File: config.mk
export PLATFORM = ihp-sg13g2
export DESIGN_NAME = onehot_sel_reg
export DESIGN_NICKNAME = d
export VERILOG_FILES = /design/src/rtl/onehot_sel_pkg.sv /design/src/rtl/onehot_sel_decode.sv /design/src/rtl/onehot_sel_reg.sv
export SDC_FILE = /design/constraint.sdc
export NUM_CORES = 1
export LEC_CHECK = 0
export BUFFER_PORTS_ARGS = -buffer_cell sg13g2_buf_2
export CAP_MARGIN = 20
export CORE_MARGIN = 17
export CORE_UTILIZATION = 48
export CTS_CLUSTER_DIAMETER = 40
export DETAILED_ROUTE_END_ITERATION = 10
export GPL_TIMING_DRIVEN = 0
export MAX_ROUTING_LAYER = Metal4
export PLACE_DENSITY = 0.82
export SLEW_MARGIN = 20
export SYNTH_ARGS = -nofsm -noshare
export SYNTH_HDL_FRONTEND = slang
export SYNTH_HIERARCHICAL = 1
export SYNTH_SLANG_ARGS = --single-unit
File: constraint.sdc
create_clock -name clk -period 1.75 [get_ports clk]
set_input_delay 0.0875 -clock clk [delete_from_list [all_inputs] [get_ports clk]]
set_output_delay 0.0875 -clock clk [all_outputs]
set_load 0.005 [all_outputs]
File: src/rtl/onehot_sel_pkg.sv
// Shared constants and helpers for the registered one-hot selector.
package onehot_sel_pkg;

   localparam int unsigned MODE_STRICT   = 0;
   localparam int unsigned MODE_PRIORITY = 1;

   // Width of a channel index for n channels (at least one bit).
   function automatic int unsigned idx_width(input int unsigned n);
      return (n > 1) ? $clog2(n) : 1;
   endfunction

endpackage

File: src/rtl/onehot_sel_decode.sv
// Combinational select decoder: lowest set index plus strict/priority validity.
module onehot_sel_decode
   import onehot_sel_pkg::*;
#(
   parameter  int unsigned NCH  = 16,
   parameter  int unsigned MODE = MODE_STRICT,
   localparam int unsigned IW   = idx_width(NCH)
) (
   input  logic [NCH-1:0] sel,
   output logic [IW-1:0]  idx,
   output logic           hit,
   output logic           err
);

   logic any_set;
   logic multi_set;

   // Scan high to low so the last write leaves the lowest set index.
   always_comb begin
      idx       = '0;
      any_set   = 1'b0;
      multi_set = 1'b0;
      for (int i = NCH - 1; i >= 0; i--) begin
         multi_set = multi_set | (any_set & sel[i]);
         any_set   = any_set | sel[i];
         if (sel[i]) idx = IW'(i);
      end
      hit = (MODE == MODE_PRIORITY) ? any_set : (any_set & ~multi_set);
      err = ~hit;
   end

endmodule

File: src/rtl/onehot_sel_reg.sv
// Registered one-hot channel selector with valid/ready output stage and
// a saturating error counter.
module onehot_sel_reg
   import onehot_sel_pkg::*;
#(
   parameter int unsigned NCH  = 16,
   parameter int unsigned W    = 4,
   parameter int unsigned MODE = MODE_STRICT,
   parameter int unsigned CW   = 8
) (
   input  logic             clk,
   input  logic             rst_n,
   input  logic [NCH*W-1:0] data_in,
   input  logic [NCH-1:0]   sel,
   input  logic             enable,
   input  logic             in_valid,
   output logic             in_ready,
   output logic [W-1:0]     out_data,
   output logic             out_err,
   output logic             out_valid,
   input  logic             out_ready,
   input  logic             err_clr,
   output logic [CW-1:0]    err_cnt
);

   localparam int unsigned IW      = idx_width(NCH);
   localparam logic [CW-1:0] CNT_MAX = '1;

   logic [IW-1:0] dec_idx;
   logic          dec_hit;
   logic          dec_err;
   logic [W-1:0]  beat_data;
   logic          beat_err;
   logic          accept;

   onehot_sel_decode #(
      .NCH  (NCH),
      .MODE (MODE)
   ) u_decode (
      .sel (sel),
      .idx (dec_idx),
      .hit (dec_hit),
      .err (dec_err)
   );

   // Single-entry stage: accept whenever the slot is empty or draining.
   assign in_ready = ~out_valid | out_ready;
   assign accept   = in_valid & in_ready;

   // Channel mux; disabled beats are forced to zero data and no error.
   always_comb begin
      beat_data = '0;
      beat_err  = 1'b0;
      if (enable) begin
         beat_err = dec_err;
         if (dec_hit) begin
            for (int k = 0; k < NCH; k++) begin
               if (dec_idx == IW'(k)) beat_data = data_in[k*W +: W];
            end
         end
      end
   end

   always_ff @(posedge clk or negedge rst_n) begin
      if (!rst_n) begin
         out_valid <= 1'b0;
         out_data  <= '0;
         out_err   <= 1'b0;
      end else if (accept) begin
         out_valid <= 1'b1;
         out_data  <= beat_data;
         out_err   <= beat_err;
      end else if (out_ready) begin
         out_valid <= 1'b0;
      end
   end

   // Clear takes effect first, so a same-cycle error beat lands on one.
   always_ff @(posedge clk or negedge rst_n) begin
      if (!rst_n) begin
         err_cnt <= '0;
      end else if (err_clr) begin
         err_cnt <= (accept & beat_err) ? CW'(1) : '0;
      end else if (accept && beat_err && (err_cnt != CNT_MAX)) begin
         err_cnt <= err_cnt + CW'(1);
      end
   end

endmodule

Word-level counts from Yosys, hierarchy flattened:

Index checks and enable logic that the tools add are counted.
Widths: inputs -> output; s select.

* $add $sub $neg: 1
* eq/ne operators: 16
* bitwise gates (word level): 51
* mux-type cells: 40
* reduce and logical (&&, ||, !) cells: 5

Operator list (number)
* $mux 4: 34
* $eq 4x4->1 const B: 8
* $or 1x1->1: 30
* $and 1x1->1: 18
* $eq 4x3->1 const B: 4
* $mux 8: 2
* $add 8x1->8 const B: 1
* $eq 4x2->1 const B: 2
* $ne 8x8->1 const B: 1
* $eq 4x1->1 const B: 1
* $logic_not 4->1: 1
* $mux 1: 4
* $reduce_bool 2->1: 2
* $not 1->1: 3
* $logic_and 1x1->1: 2

* output and inout bits: 15
* logic and storage cells: 117
* register bits: 14

Logic depth before layout (Yosys ltp):

Gate-level depths: netlist (run 1).

* depth in word-level cells: 35
* gate-level depth with buffers: 12

Hierarchy:

The synthesis (run 1) kept the hierarchy.

Modules (own cells, without submodules)
* onehot_sel_reg: cells each 165, area each 2354.7 um^2, instances 1
* onehot_sel_decode: cells each 63, area each 611.4 um^2, instances 1

Least setup slack after synthesis (run 1):

Ideal clock, no wire load.

* path kind: input-to-reg
* from: input port sel[5]
* to: register out_data[3]
* cell stages on the path: 9
* required time: 1.626 ns
* buffers on the path: 1
* library setup time: 0.124 ns
* arrival time: 1.325 ns
* setup slack: 0.301 ns
* cells stage by stage: nor2_1 > nand2b_1 > nor4_1 > buf_2 > mux2_1 > nand3_1 > nand4_1 > nor4_1 > o21ai_1

* word-level cells in the longest chain between the ends: 25
* elaborated cells on any way between the ends: 60
* those cells by class: eq/ne (15); mux (24); bitwise (20); reduce/logical (1)

RTL lines
* from (decl): RTL line onehot_sel_reg.sv:14 `input logic [NCH-1:0] sel,`
* $mux 4 (*) (6 in a row): RTL line onehot_sel_decode.sv:26 `if (sel[i]) idx = IW'(i);`
* named net dec_idx[3]: RTL line onehot_sel_reg.sv:29 `logic [IW-1:0] dec_idx;`
* $logic_not 4->1: RTL line onehot_sel_reg.sv:58 `if (dec_idx == IW'(k)) beat_data = data_in[k*W +: W];`
* $mux 4 (15 in a row): RTL line onehot_sel_reg.sv:58
* $mux 4 (*): RTL line onehot_sel_reg.sv:58
* $mux 4 (*): RTL line onehot_sel_reg.sv:56 `if (dec_hit) begin`
* $mux 4 (*): RTL line onehot_sel_reg.sv:54 `if (enable) begin`
* to (signal assigned): RTL line onehot_sel_reg.sv:71 `out_data <= beat_data;`
* to (decl): RTL line onehot_sel_reg.sv:18 `output logic [W-1:0] out_data,`

Mark *: on every way through the listed nets, which the timed path passes. The rest lies on a longest branch.
A chain may end at the register's enable or synchronous reset.

Worst setup path after layout (run 1):

* from: input port sel[15]
* to: register out_data[3]

* word-level cells in the longest chain between the ends: 35
* elaborated cells on any way between the ends: 96
* those cells by class: eq/ne (15); mux (34); bitwise (46); reduce/logical (1)

RTL lines (RTL line)
* $mux 4 (*) (16 in a row): onehot_sel_decode.sv:26
* named net dec_idx[0]: onehot_sel_reg.sv:29
* $logic_not 4->1: onehot_sel_reg.sv:58
* $mux 4 (15 in a row): onehot_sel_reg.sv:58
* $mux 4 (*): onehot_sel_reg.sv:58
* $mux 4 (*): onehot_sel_reg.sv:56
* $mux 4 (*): onehot_sel_reg.sv:54

Marks and branches as above.

==> key figures, run 1 <==
Outcome
  • Outcome: finished clean

Final layout
  • Area Growth Syn to Fin: 38.2%
  • Share of layout cells above drive strength 1: 0.369
  • Diodes inserted: 0
  • Fin nets: 432
  • Non-Filler Instances: 344

Critical path
  • Crit-path most repeated cell: o21ai_1
  • Critical path type: primary input to register
  • Worst path max stage delay: 0.14 ns
  • Crit-path cells: buf_2, nor2b_1, o21ai_1, a21oi_1, nor4_1, o21ai_1, buf_8, buf_2, buf_1, buf_1, nor2b_1, a22oi_1, nor3_1, nor4_2, o21ai_1
  • Critical Path Source Type: primary input
  • Arr. time, crit path: 1.66 ns
  • Crit-path slowest cell: buf_1
  • Worst path required time: 1.79 ns
  • CP bufs+invs: 5
  • Crit-path leading delay family: buffers and inverters
  • Critical path fanouts, max: 8
  • Crit end category: register

Detailed routing
  • Via density: 6.00
  • Antenna Violating Nets Remaining: 0
  • Routed wire per std cell: 25.3 µm
  • Vias: 2064
  • Residual DRC: 0
  • WL Metal4: 241 µm
  • Metal2 Wirelength: 4630 µm
  • Final WL: 8700 µm
  • Initial drt markers: 68
  • Metal3 wire length: 3830 µm
  • Pre-antenna DRT Iters: 4

Floorplanning
  • TAP cells: 0
  • Placeable Area: 5910 µm²
  • Initial core utilization: 0.502
  • Chip width: 113 µm
  • Die H: 113 µm
  • Io pins: 101
  • Die footprint: 12700 µm²
  • Row count: 20

Clock tree
  • CTS tree: built
  • H-tree levels: 1
  • Clock slew at reported path FFs: 0.05 ns
  • Clock latency at the later pin of the worst-skew pair: 0.17 ns
  • Clock sinks: 14
  • CTS buffer count: 3
  • Root Buffer: buf_4
  • CTS max path bufs: 2

STA
  • Relative slew slack: 0.853
  • Tightest Pin Transition: 0.368 ns
  • Max-fanout violation count: 0
  • RSZ-0062 raised after global routing: false
  • Worst Skew: 0.00150 ns
  • Final Slew Violations: 0
  • Setup TNS: 0 ns
  • # setup viols final: 0
  • Worst setup margin: 0.132 ns
  • Upper clock frequency limit: 618 MHz
  • Hold slack: 0.0910 ns
  • Final period utilization: 0.925
  • Final hold violations: 0
  • Tmin final: 1.62 ns

Place
  • Dpl cells: 339
  • Pre-CTS setup slack: -0.478 ns
  • Buffers on Ports: 100
  • Detailed Place HPWL: 7340 µm
  • Gpl congestion: 0.748

GRT
  • Total congestion overflow: 0
  • Initial antenna violation count: 0
  • Overall Global Routing Usage: 0.128
  • Vias in the first global route: 2104
  • Pin count of the biggest net entering global routing: 9
  • First-pass GRT wire length: 13300 µm

Yosys
  • Top cell type's share of synthesized area: 0.231
  • FF+latch count, synth: 14
  • Largest area contributor in the netlist: dfrbpq_1
  • Yosys warns: 4
  • Syn avg cell area: 13.0 µm²
  • Largest cells by area after synthesis: dfrbpq_1 23%, mux2_1 9.8%, nand3_1 8.0%, a21oi_1 5.2%, o21ai_1 4.6%
  • Net Count, Synth: 314
  • Post-Syn Area: 2970 µm²
  • Primary FF master, synth: dfrbpq_1
  • Register area share after synthesis: 0.231
  • Synth unique cells: 32
  • Cells after Synth: 228

Pwr
  • Power per Cell Area: 195 nW/µm²
  • Peak VDD IR: 0.000994 V
  • Static Leak: 142 nW

Min path
  • Hold Path Class: primary input to register

Job
  • # Max-Cap Violations: 0
power breakdown:
part	total, mW	switching (mW)	internal (mW)
Clock	0.123	0.0601	0.0632
Sequential	0.442	0.00363	0.438
Combinational	0.234	0.105	0.128
sequential cells by signal (all words and copies together), names as in the netlist:
name	cells
out_valid	1
out_err	1
err_cnt	8
out_data	4
final timing paths:
check	startpoint	endpoint	slack (ns)	depth (start not counted)
min in group asynchronous	rst_n	out_err$_DFFE_PN0P_	0.28	2
max reg2reg	out_valid$_DFFE_PN0P_	err_cnt[6]$_DFFE_PN0P_	0.58	7
min reg2reg	out_data[3]$_DFFE_PN0P_	out_data[3]$_DFFE_PN0P_	0.29	2
min	in_valid	out_valid$_DFFE_PN0P_	0.09	2
max	sel[15]	out_data[3]$_DFFE_PN0P_	0.13	15
max in group asynchronous	rst_n	err_cnt[5]$_DFFE_PN0P_	1.38	2
area by class of cell:
cell class / instances / area (µm²)
multi-input combinational: 195 / 2120
inverter: 10 / 54.4
clock buffer: 3 / 43.5
buffer: 9 / 156
sequential: 14 / 686
timing repair buffer: 113 / 1040
fill: 301 / 1810
cells in the mapped netlist, types with 2 or more instances:
cell	n
nand3_1	26
a21oi_1	17
mux2_1	16
nor2_1	16
o21ai_1	15
dfrbpq_1	14
nor2b_1	14
a22oi_1	12
nand2_1	11
inv_1	10
and2_1	9
nor3_1	7
nand3b_1	6
nand4_1	6
a221oi_1	5
and4_1	5
buf_8	5
nor4_1	5
or2_1	5
a21o_1	4
nand2b_1	4
xor2_1	3
and3_1	2
buf_1	2
nor4_2	2
cell families after synthesis:
| kind of cell | after synthesis | share of synthesized area |
|---|---|---|
| AND/OR/NAND/NOR | 123 | 0.402 |
| AO/OA/AOI/OAI | 53 | 0.183 |
| multiplexers | 16 | 0.0979 |
| buffers and inverters | 19 | 0.0710 |
| XOR/XNOR | 3 | 0.0147 |
| flip-flops | 14 | 0.231 |
through the flow:
step / instance area (µm²) / util / total power [mW]
global route: 4100 / 0.693 / 0.833
detailed placement: 3950 / 0.668 / 0.667
floorplan: 2970 / - / 0.556
global placement: 3870 / 0.655 / 0.658
CTS: 4040 / 0.684 / 0.793
finish: 4100 / 0.693 / 0.799
what timing repair did:
action,in CTS,in global routing
pin swaps,1,7
gates resized for setup,8,7
setup endpoints to repair,4,3
setup buffers,0,2
hold buffers,0,0
placed cells by master (no fill, tap or decap):
master      n
buf_2     102
nand3_1    26
mux2_1     16
a21oi_1    15
nor2_1     15
o21ai_1    15
nor2b_1    14
dfrbpq_1   14
a22oi_1    12
nand2_1    11
buf_1      11
inv_1      10
and2_1      9
buf_8       7
nor3_1      7
nand4_1     6
nand3b_1    6
and4_1      5
buf_4       5
or2_1       5
a221oi_1    5
nor4_2      5
a21o_1      4
nand2b_1    4
xor2_1      3
nor4_1      2
and3_1      2
a21oi_2     2
nand2b_2    1
and3_2      1
or3_2       1
nor2_2      1
nor3_2      1
nand2_2     1
routing by layer:
layer / share of wire / track usage / vias to the layer above
Metal5: 0 / - / -
Metal4: 0.028 / 0 / 0
Metal3: 0.44 / 0.146 / 60
Metal2: 0.53 / 0.231 / 918
Metal1: - / - / 1086
No activity file was read; power rests on OpenSTA's default activity.
==> run 2, diff against run 1 <==
--- a/config.mk
+++ b/config.mk
@@ -7,7 +7,6 @@
 export LEC_CHECK = 0
 export BUFFER_PORTS_ARGS = -buffer_cell sg13g2_buf_2
 export CAP_MARGIN = 20
-export CORE_MARGIN = 17
 export CORE_UTILIZATION = 48
 export CTS_CLUSTER_DIAMETER = 40
 export DETAILED_ROUTE_END_ITERATION = 10
==> run 2 against run 1 <==
Against the previous run: critical endpoint is now out_data[1]$_DFFE_PN0P_; first-iteration DRC count up 74%; fmax up 0.57%; die area up 1.8%; clock power about the same; register-to-register slack worse by 0.02 ns; combinational power about the same; wire length down 0.94%; final area down 0.53%; largest cell class unchanged; global-route usage down 0.28 points; core utilization down 0.37 points; flip-flop and latch count unchanged.
==> key figures, run 2 (same netlist as run 1, synthesis figures left out) <==
Clock tree
  • CTS buffer count: 3 (unchanged)
  • CTS max path bufs: 2 (unchanged)
  • Root Buffer: buf_4 (unchanged)
  • CTS Hold Bufs: 0 (unchanged)
  • Clock slew at reported path FFs: 0.05 ns (about the same)
  • Post-CTS setup buffer count: 0 (unchanged)
  • Clock latency at the later pin of the worst-skew pair: 0.17 ns (about the same)
  • CTS tree: built (unchanged)
  • Clock sinks: 14 (unchanged)
  • H-tree levels: 1 (unchanged)

Place
  • Dpl cells: 339 (unchanged)
  • Buffers on Ports: 100 (unchanged)
  • Gpl congestion: 0.752 (was 0.748)
  • Detailed Place HPWL: 7310 µm (was 7340 µm)

GRT
  • Vias in the first global route: 2073 (was 2104)
  • Overall Global Routing Usage: 0.125 (was 0.128)
  • First-pass GRT wire length: 13100 µm (was 13300 µm)
  • Pin count of the biggest net entering global routing: 9 (unchanged)
  • Initial antenna violation count: 0 (unchanged)
  • Total congestion overflow: 0 (unchanged)

Detailed routing
  • Routed wire per std cell: 25.2 µm (was 25.3 µm)
  • Metal2 Wirelength: 4600 µm (was 4630 µm)
  • Final WL: 8620 µm (was 8700 µm)
  • Pre-antenna DRT Iters: 4 (unchanged)
  • Residual DRC: 0 (unchanged)
  • WL Metal4: 279 µm (was 241 µm)
  • Vias: 2026 (was 2064)
  • Antenna Violating Nets Remaining: 0 (unchanged)
  • Metal3 wire length: 3740 µm (was 3830 µm)
  • Initial drt markers: 118 (was 68)
  • Via density: 5.92 (was 6.00)

Final layout
  • Largest registers: err_cnt: 8 flops, out_data: 4 flops (unchanged)
  • Fin nets: 430 (was 432)
  • Most frequent cells in the layout: 103 x buf_2, 26 x nand3_1, 16 x mux2_1 (was 102 x buf_2, 26 x nand3_1, 16 x mux2_1)
  • Area Growth Syn to Fin: 37.5% (was 38.2%)
  • Diodes inserted: 0 (unchanged)
  • Share of layout cells above drive strength 1: 0.374 (was 0.369)
  • Largest register FFs: 8 (unchanged)
  • Non-Filler Instances: 342 (was 344)
  • Most flops, register: err_cnt (unchanged)
  • Commonest non-fill, non-tap cell in the layout: buf_2 (unchanged)
  • Utilization after layout: 0.690 (was 0.693)
  • Fill cells: 303 (was 301)

Floorplanning
  • Die H: 114 µm (was 113 µm)
  • TAP cells: 0 (unchanged)
  • Row count: 20 (unchanged)
  • Initial core utilization: 0.502 (unchanged)
  • Die footprint: 12900 µm² (was 12700 µm²)
  • Chip width: 114 µm (was 113 µm)
  • Placeable Area: 5910 µm² (unchanged)
  • Io pins: 101 (unchanged)

STA
  • Final Slew Violations: 0 (unchanged)
  • Relative slew slack: 0.867 (was 0.853)
  • Setup TNS: 0 ns (unchanged)
  • Final period utilization: 0.920 (was 0.925)
  • Worst Skew: 0.00133 ns (was 0.00150 ns)
  • Tightest Pin Transition: 0.335 ns (was 0.368 ns)
  • RSZ-0062 raised after global routing: false (unchanged)
  • Tmin final: 1.61 ns (was 1.62 ns)
  • Upper clock frequency limit: 621 MHz (was 618 MHz)
  • # setup viols final: 0 (unchanged)
  • Final hold violations: 0 (unchanged)
  • Hold slack: 0.0896 ns (was 0.0910 ns)
  • Max-fanout violation count: 0 (unchanged)

Critical path
  • Worst R2R Path Depth: 7 (unchanged)
  • Crit end category: register (unchanged)
  • Critical path type: primary input to register (unchanged)
  • Critical Path Source Type: primary input (unchanged)
  • Critical path fanouts, max: 8 (unchanged)
  • Arr. time, crit path: 1.67 ns (was 1.66 ns)
  • Worst path required time: 1.81 ns (was 1.79 ns)

Pwr
  • Pwr Total: 0.800 mW (was 0.799 mW)
  • Sequential group share of total power: 0.552 (was 0.553)
  • Switching share of total power: 0.213 (was 0.211)
  • Peak VDD IR: 0.00229 V (was 0.000994 V)
  • Power per Cell Area: 196 nW/µm² (was 195 nW/µm²)
  • Static Leak: 142 nW (about the same)
  • Switching pwr: 0.170 mW (was 0.169 mW)
  • Gate power share: 0.290 (was 0.292)
  • Internal power: 0.630 mW (about the same)
  • Power share of the clock group: 0.157 (was 0.154)

Min path
  • WHS Path Cells: 2 (unchanged)
  • Hold Path Class: primary input to register (unchanged)

Job
  • # Max-Cap Violations: 0 (unchanged)

Outcome
  • Outcome: finished clean (unchanged)
run 2: cell types whose count changed in the layout (fill, tap and decap cells not counted):
cell,change
buf_8,-1
buf_1,-3
buf_4,+1
buf_2,+1
run 2: power groups by stage:
stage	Sequential (mW)	Combinational (mW)	Clock (mW)
finish	0.442	0.232	0.126
global route	0.442	0.251	0.140
floorplan	0.448	0.109	0
CTS	0.442	0.224	0.131
global placement	0.448	0.211	0
detailed placement	0.448	0.219	0
run 2: cell type report:
class / instances / area [µm²] / share of cell area
sequential: 14 / 686 / 0.168
multi-input combinational: 195 / 2120 / 0.519
timing repair buffer: 111 / 1020 / 0.250
clock buffer: 3 / 43.5 / 0.0107
inverter: 10 / 54.4 / 0.0133
buffer: 9 / 156 / 0.0383
run 2: critical path, stage by stage:
cell	delay, ns
buf_2	0.08
nor2_1	0.11
nand2b_1	0.15
nor4_2	0.28
buf_2	0.17
buf_1	0.18
nor2b_1	0.17
nand3_1	0.07
nand4_1	0.13
nor4_2	0.16
o21ai_1	0.07
run 2: routing by layer:
layer	track usage	share of wire	vias to the layer above
Metal1	-	-	1081
Metal2	0.234	0.53	879
Metal3	0.137	0.43	66
Metal4	0	0.032	0
Metal5	-	0	-
run 2: path summary, 6_finish.rpt:
| check | from | end | slack (ns) |
|---|---|---|---|
| worst max register to register | out_valid$_DFFE_PN0P_ | err_cnt[6]$_DFFE_PN0P_ | 0.56 |
| worst min register to register | out_data[1]$_DFFE_PN0P_ | out_data[1]$_DFFE_PN0P_ | 0.29 |
| min in group asynchronous | rst_n | err_cnt[6]$_DFFE_PN0P_ | 0.28 |
| worst max-delay path | sel[5] | out_data[1]$_DFFE_PN0P_ | 0.14 |
| worst min-delay path | in_valid | out_valid$_DFFE_PN0P_ | 0.09 |
| max in group asynchronous | rst_n | err_cnt[5]$_DFFE_PN0P_ | 1.39 |
run 2: repair_timing:
| item | 4_1_cts | 5_1_grt |
|---|---|---|
| resized for setup | 8 | 7 |
| endpoints found under the setup margin | 3 | 2 |
| pin swaps | 1 | 7 |
| hold endpoints to repair | 0 | 0 |
run 2: stage by stage:
| stage | worst slack, ns | cell area (µm²) |
|---|---|---|
| global route | 0.0221 | 4080 |
| detailed placement | -0.474 | 3950 |
| CTS | 0.0295 | 4040 |
| global placement | -0.128 | 3870 |
| finish | 0.141 | 4080 |
| floorplan | 0.301 | 2970 |
==> run 3, diff against run 2 <==
--- a/config.mk
+++ b/config.mk
@@ -7,14 +7,14 @@
 export LEC_CHECK = 0
 export BUFFER_PORTS_ARGS = -buffer_cell sg13g2_buf_2
 export CAP_MARGIN = 20
-export CORE_UTILIZATION = 48
+export CORE_UTILIZATION = 43
+export CTS_BUF_LIST = sg13g2_buf_8
 export CTS_CLUSTER_DIAMETER = 40
 export DETAILED_ROUTE_END_ITERATION = 10
 export GPL_TIMING_DRIVEN = 0
 export MAX_ROUTING_LAYER = Metal4
-export PLACE_DENSITY = 0.82
+export PLACE_DENSITY = 0.79
 export SLEW_MARGIN = 20
 export SYNTH_ARGS = -nofsm -noshare
 export SYNTH_HDL_FRONTEND = slang
-export SYNTH_HIERARCHICAL = 1
 export SYNTH_SLANG_ARGS = --single-unit
==> constraint.sdc (replaced) <==
create_clock -name clk -period 1.35 [get_ports clk]
set_input_delay 0.0675 -clock clk [delete_from_list [all_inputs] [get_ports clk]]
set_output_delay 0.0675 -clock clk [all_outputs]
set_load 0.005 [all_outputs]
==> run 3 against run 2 <==
Against the previous run: the run now ends with negative setup slack unresolved; clock power grew 100%; first-iteration DRC count increased by 14%; final area grew 5.0%; core utilization is 2.2 points higher; critical path depth increased by 2; flip-flop and latch count stayed put; wire length grew 3.7%; cell count is 2.3% higher; largest cell class unchanged; synthesized area is 6.7% lower; sequential power is 30% higher; clock skew hardly changed; non-clock buffer count increased by 16; critical endpoint is now out_data[3]$_DFFE_PN0P_.
==> key figures, run 3 <==
STA
  • Max-fanout violation count: 0 (unchanged)
  • Final period utilization: 1.01
  • Upper clock frequency limit: 730 MHz
  • Relative slew slack: 0.908 (was 0.867)
  • RSZ-0062 raised after global routing: true (was false)
  • Final hold violations: 0 (unchanged)
  • Setup TNS: -0.0365 ns (was 0 ns)
  • Tightest Pin Transition: 0.231 ns (was 0.335 ns)
  • Worst setup margin: -0.0200 ns (was 0.141 ns)
  • Tmin final: 1.37 ns
  • # setup viols final: 2 (was 0)
  • Worst Skew: 0.00180 ns (was 0.00133 ns)
  • Final Slew Violations: 0 (unchanged)

Final layout
  • Area Growth Syn to Fin: 54.8% (was 37.5%)
  • Most frequent cells in the layout: 97 x buf_2, 22 x nand2_1, 21 x a22oi_1 (was 103 x buf_2, 26 x nand3_1, 16 x mux2_1)
  • Fin nets: 438 (was 430)
  • Diodes inserted: 0 (unchanged)
  • Largest register FFs: 8 (unchanged)
  • Commonest non-fill, non-tap cell in the layout: buf_2 (unchanged)
  • Largest registers: err_cnt: 8 flops, out_data: 4 flops (unchanged)
  • Share of layout cells above drive strength 1: 0.403 (was 0.374)
  • Non-Filler Instances: 350 (was 342)
  • Most flops, register: err_cnt (unchanged)
  • Final instance area: 4280 µm² (was 4080 µm²)

Yosys
  • Complex-gate fraction of the synthesized area: 0.219 (was 0.183)
  • Cells after Synth: 221 (was 228)
  • Top cell type's share of synthesized area: 0.248 (was 0.231)
  • Cell with the most instances after synthesis: nand2_1 (was nand3_1)
  • Post-synth top cells: 23 x nand2_1, 21 x a22oi_1, 20 x nor2_1 (was 26 x nand3_1, 17 x a21oi_1, 16 x mux2_1, 16 x nor2_1, 15 x o21ai_1)
  • FF+latch count, synth: 14 (unchanged)
  • Largest cells by area after synthesis: dfrbpq_1 25%, a22oi_1 8.2%, nand2_1 6.0%, a221oi_1 5.8%, nor2_1 5.2% (was dfrbpq_1 23%, mux2_1 9.8%, nand3_1 8.0%, a21oi_1 5.2%, o21ai_1 4.6%)
  • Post-Syn Area: 2770 µm² (was 2970 µm²)
  • Synth unique cells: 32 (unchanged)
  • Yosys warns: 1 (was 4)
  • Register area share after synthesis: 0.248 (was 0.231)
  • Largest area contributor in the netlist: dfrbpq_1 (unchanged)
  • Largest family of logic cells by synthesized area: simple AND/OR/NAND/NOR gates (unchanged)
  • Simple-gate area share of the yosys netlist: 0.428 (was 0.402)
  • Syn avg cell area: 12.5 µm² (was 13.0 µm²)
  • Mux contribution to synthesized area: 0.0197 (was 0.0979)
  • Xor/xnor cell area share of the yosys netlist: 0.0262 (was 0.0147)
  • Primary FF master, synth: dfrbpq_1 (unchanged)
  • Net Count, Synth: 307 (was 314)

Place
  • Pre-CTS setup slack: -0.370 ns (was -0.474 ns)
  • Post-Place Cell Area: 3730 µm² (was 3950 µm²)
  • Dpl cells: 329 (was 339)
  • Gpl congestion: 0.759 (was 0.752)
  • Buffers on Ports: 100 (unchanged)
  • Detailed Place HPWL: 7030 µm (was 7310 µm)

GRT
  • Total congestion overflow: 0 (unchanged)
  • Overall Global Routing Usage: 0.117 (was 0.125)
  • Vias in the first global route: 2116 (was 2073)
  • First-pass GRT wire length: 13000 µm (was 13100 µm)
  • Pin count of the biggest net entering global routing: 9 (unchanged)
  • Initial antenna violation count: 0 (unchanged)

Pwr
  • Peak VDD IR: 0.00264 V (was 0.00229 V)
  • Static Leak: 142 nW (about the same)
  • Power per Cell Area: 261 nW/µm² (was 196 nW/µm²)

Critical path
  • Crit-path most repeated cell: buf_1
  • Critical Path Source Type: primary input (unchanged)
  • Crit end category: register (unchanged)
  • Arr. time, crit path: 1.38 ns (was 1.67 ns)
  • Crit-path slowest cell: or4_1 (was nor4_2)
  • CP bufs+invs: 6 (was 3)
  • Critical path fanouts, max: 6 (was 8)
  • Crit-path leading delay family: simple AND/OR/NAND/NOR gates (unchanged)
  • Worst path max stage delay: 0.22 ns (was 0.28 ns)
  • Crit-path cells: buf_16, or4_1, buf_8, buf_1, nor3_2, o21ai_1, buf_1, nor3_1, nand3_1, buf_4, inv_1, and4_1, or3_1 (was buf_2, nor2_1, nand2b_1, nor4_2, buf_2, buf_1, nor2b_1, nand3_1, nand4_1, nor4_2, o21ai_1)
  • Critical path type: primary input to register (unchanged)
  • Worst path required time: 1.36 ns (was 1.81 ns)

Floorplanning
  • Die footprint: 13300 µm² (was 12900 µm²)
  • Chip width: 115 µm (was 114 µm)
  • TAP cells: 0 (unchanged)
  • Placeable Area: 6020 µm² (was 5910 µm²)
  • Row count: 20 (unchanged)
  • Io pins: 101 (unchanged)
  • Initial core utilization: 0.459 (was 0.502)
  • Die H: 115 µm (was 114 µm)

Detailed routing
  • Initial drt markers: 134 (was 118)
  • Pre-antenna DRT Iters: 4 (unchanged)
  • Final WL: 8940 µm (was 8620 µm)
  • Vias: 2114 (was 2026)
  • Antenna Violating Nets Remaining: 0 (unchanged)
  • Routed wire per std cell: 25.5 µm (was 25.2 µm)
  • Residual DRC: 0 (unchanged)
  • Via density: 6.04 (was 5.92)

Clock tree
  • Clock latency at the later pin of the worst-skew pair: 0.13 ns (was 0.17 ns)
  • CTS max path bufs: 2 (unchanged)
  • CTS tree: built (unchanged)
  • CTS Hold Bufs: 0 (unchanged)
  • CTS buffer count: 3 (unchanged)
  • Clock slew at reported path FFs: 0.03 ns (was 0.05 ns)
  • H-tree levels: 1 (unchanged)
  • Root Buffer: buf_8 (was buf_4)
  • Clock sinks: 14 (unchanged)

Job
  • # Max-Cap Violations: 0 (unchanged)

Min path
  • Hold Path Class: primary input to register (unchanged)

Outcome
  • Failing checks: negative setup slack
  • Outcome: finished, violations left (was finished clean)
[run 3: cell types whose count changed after synthesis, moves of 7 or more]
| cell | before | now |
|---|---|---|
| a22oi_1 | 12 | 21 |
| nand3_1 | 26 | 14 |
| nand2_1 | 11 | 23 |
| mux2_1 | 16 | 3 |
| o21ai_1 | 15 | 7 |
| a21oi_1 | 17 | 10 |
[run 3: final timing paths]
kind,startpoint,end,slack [ns],depth (start not counted)
min,in_valid,out_valid$_DFFE_PN0P_,0.12,2
max,sel[12],out_data[3]$_DFFE_PN0P_,-0.02,13
min reg2reg,out_data[1]$_DFFE_PN0P_,out_data[1]$_DFFE_PN0P_,0.29,2
max reg2reg,err_cnt[0]$_DFFE_PN0P_,err_cnt[3]$_DFFE_PN0P_,0.16,9
min in group asynchronous,rst_n,out_err$_DFFE_PN0P_,0.31,2
max in group asynchronous,rst_n,err_cnt[5]$_DFFE_PN0P_,0.95,2
[run 3: cell type report]
cell class,count,area (µm²)
plain buffers,8,129
clock buffers,3,70.8
fillers,300,1740
inverters,10,54.4
multi-input cells,187,2010
flip-flops and latches,14,686
repair buffers,128,1330
[run 3: metrics by stage]
step / power, mW / hold slack (ns) / utilization
CTS: 1.08 / 0.116 / 0.645
global placement: 0.813 / 0.247 / 0.610
detailed placement: 0.822 / 0.248 / 0.620
finish: 1.12 / 0.120 / 0.711
global route: 1.16 / 0.137 / 0.711
floorplan: 0.683 / 0.123 / -
[run 3: routing by layer]
layer / up-vias / wire length, µm / global-route usage / part of all wire
Metal5: - / 0 / - / 0
Metal4: 0 / 351 / 0 / 0.039
Metal3: 72 / 4250 / 0.144 / 0.48
Metal2: 946 / 4340 / 0.196 / 0.48
Metal1: 1096 / - / - / -
[run 3: worst reg2reg max path, stage delays in order (launching register included)]
cell and delay, ns:
dfrbpq_1 0.21, and2_1 0.13, and3_1 0.14, and2_1 0.10, and2_1 0.10, nand3_1 0.09
buf_4 0.10, nand4_1 0.06, xor2_1 0.10, nor2_1 0.05
[run 3: report_power, final]
group | total [mW] | internal (mW) | switching (mW)
Combinational | 0.292 | 0.165 | 0.127
Clock | 0.253 | 0.164 | 0.0886
Sequential | 0.575 | 0.571 | 0.00392
[run 3: what timing repair did]
action | 4_1_cts | 5_1_grt
endpoints found under the setup margin | 11 | 11
setup buffers | 2 | 18
pin swaps | 5 | 26
gates resized for setup | 15 | 34
[run 3: cell families (layout without fill, tap and decap cells)]
kind of cell,count (synthesis),after routing
compound gates,54,54
xor+xnor,5,5
buf+inv,20,149
flops,14,14
mux,3,3
simple gates,125,125
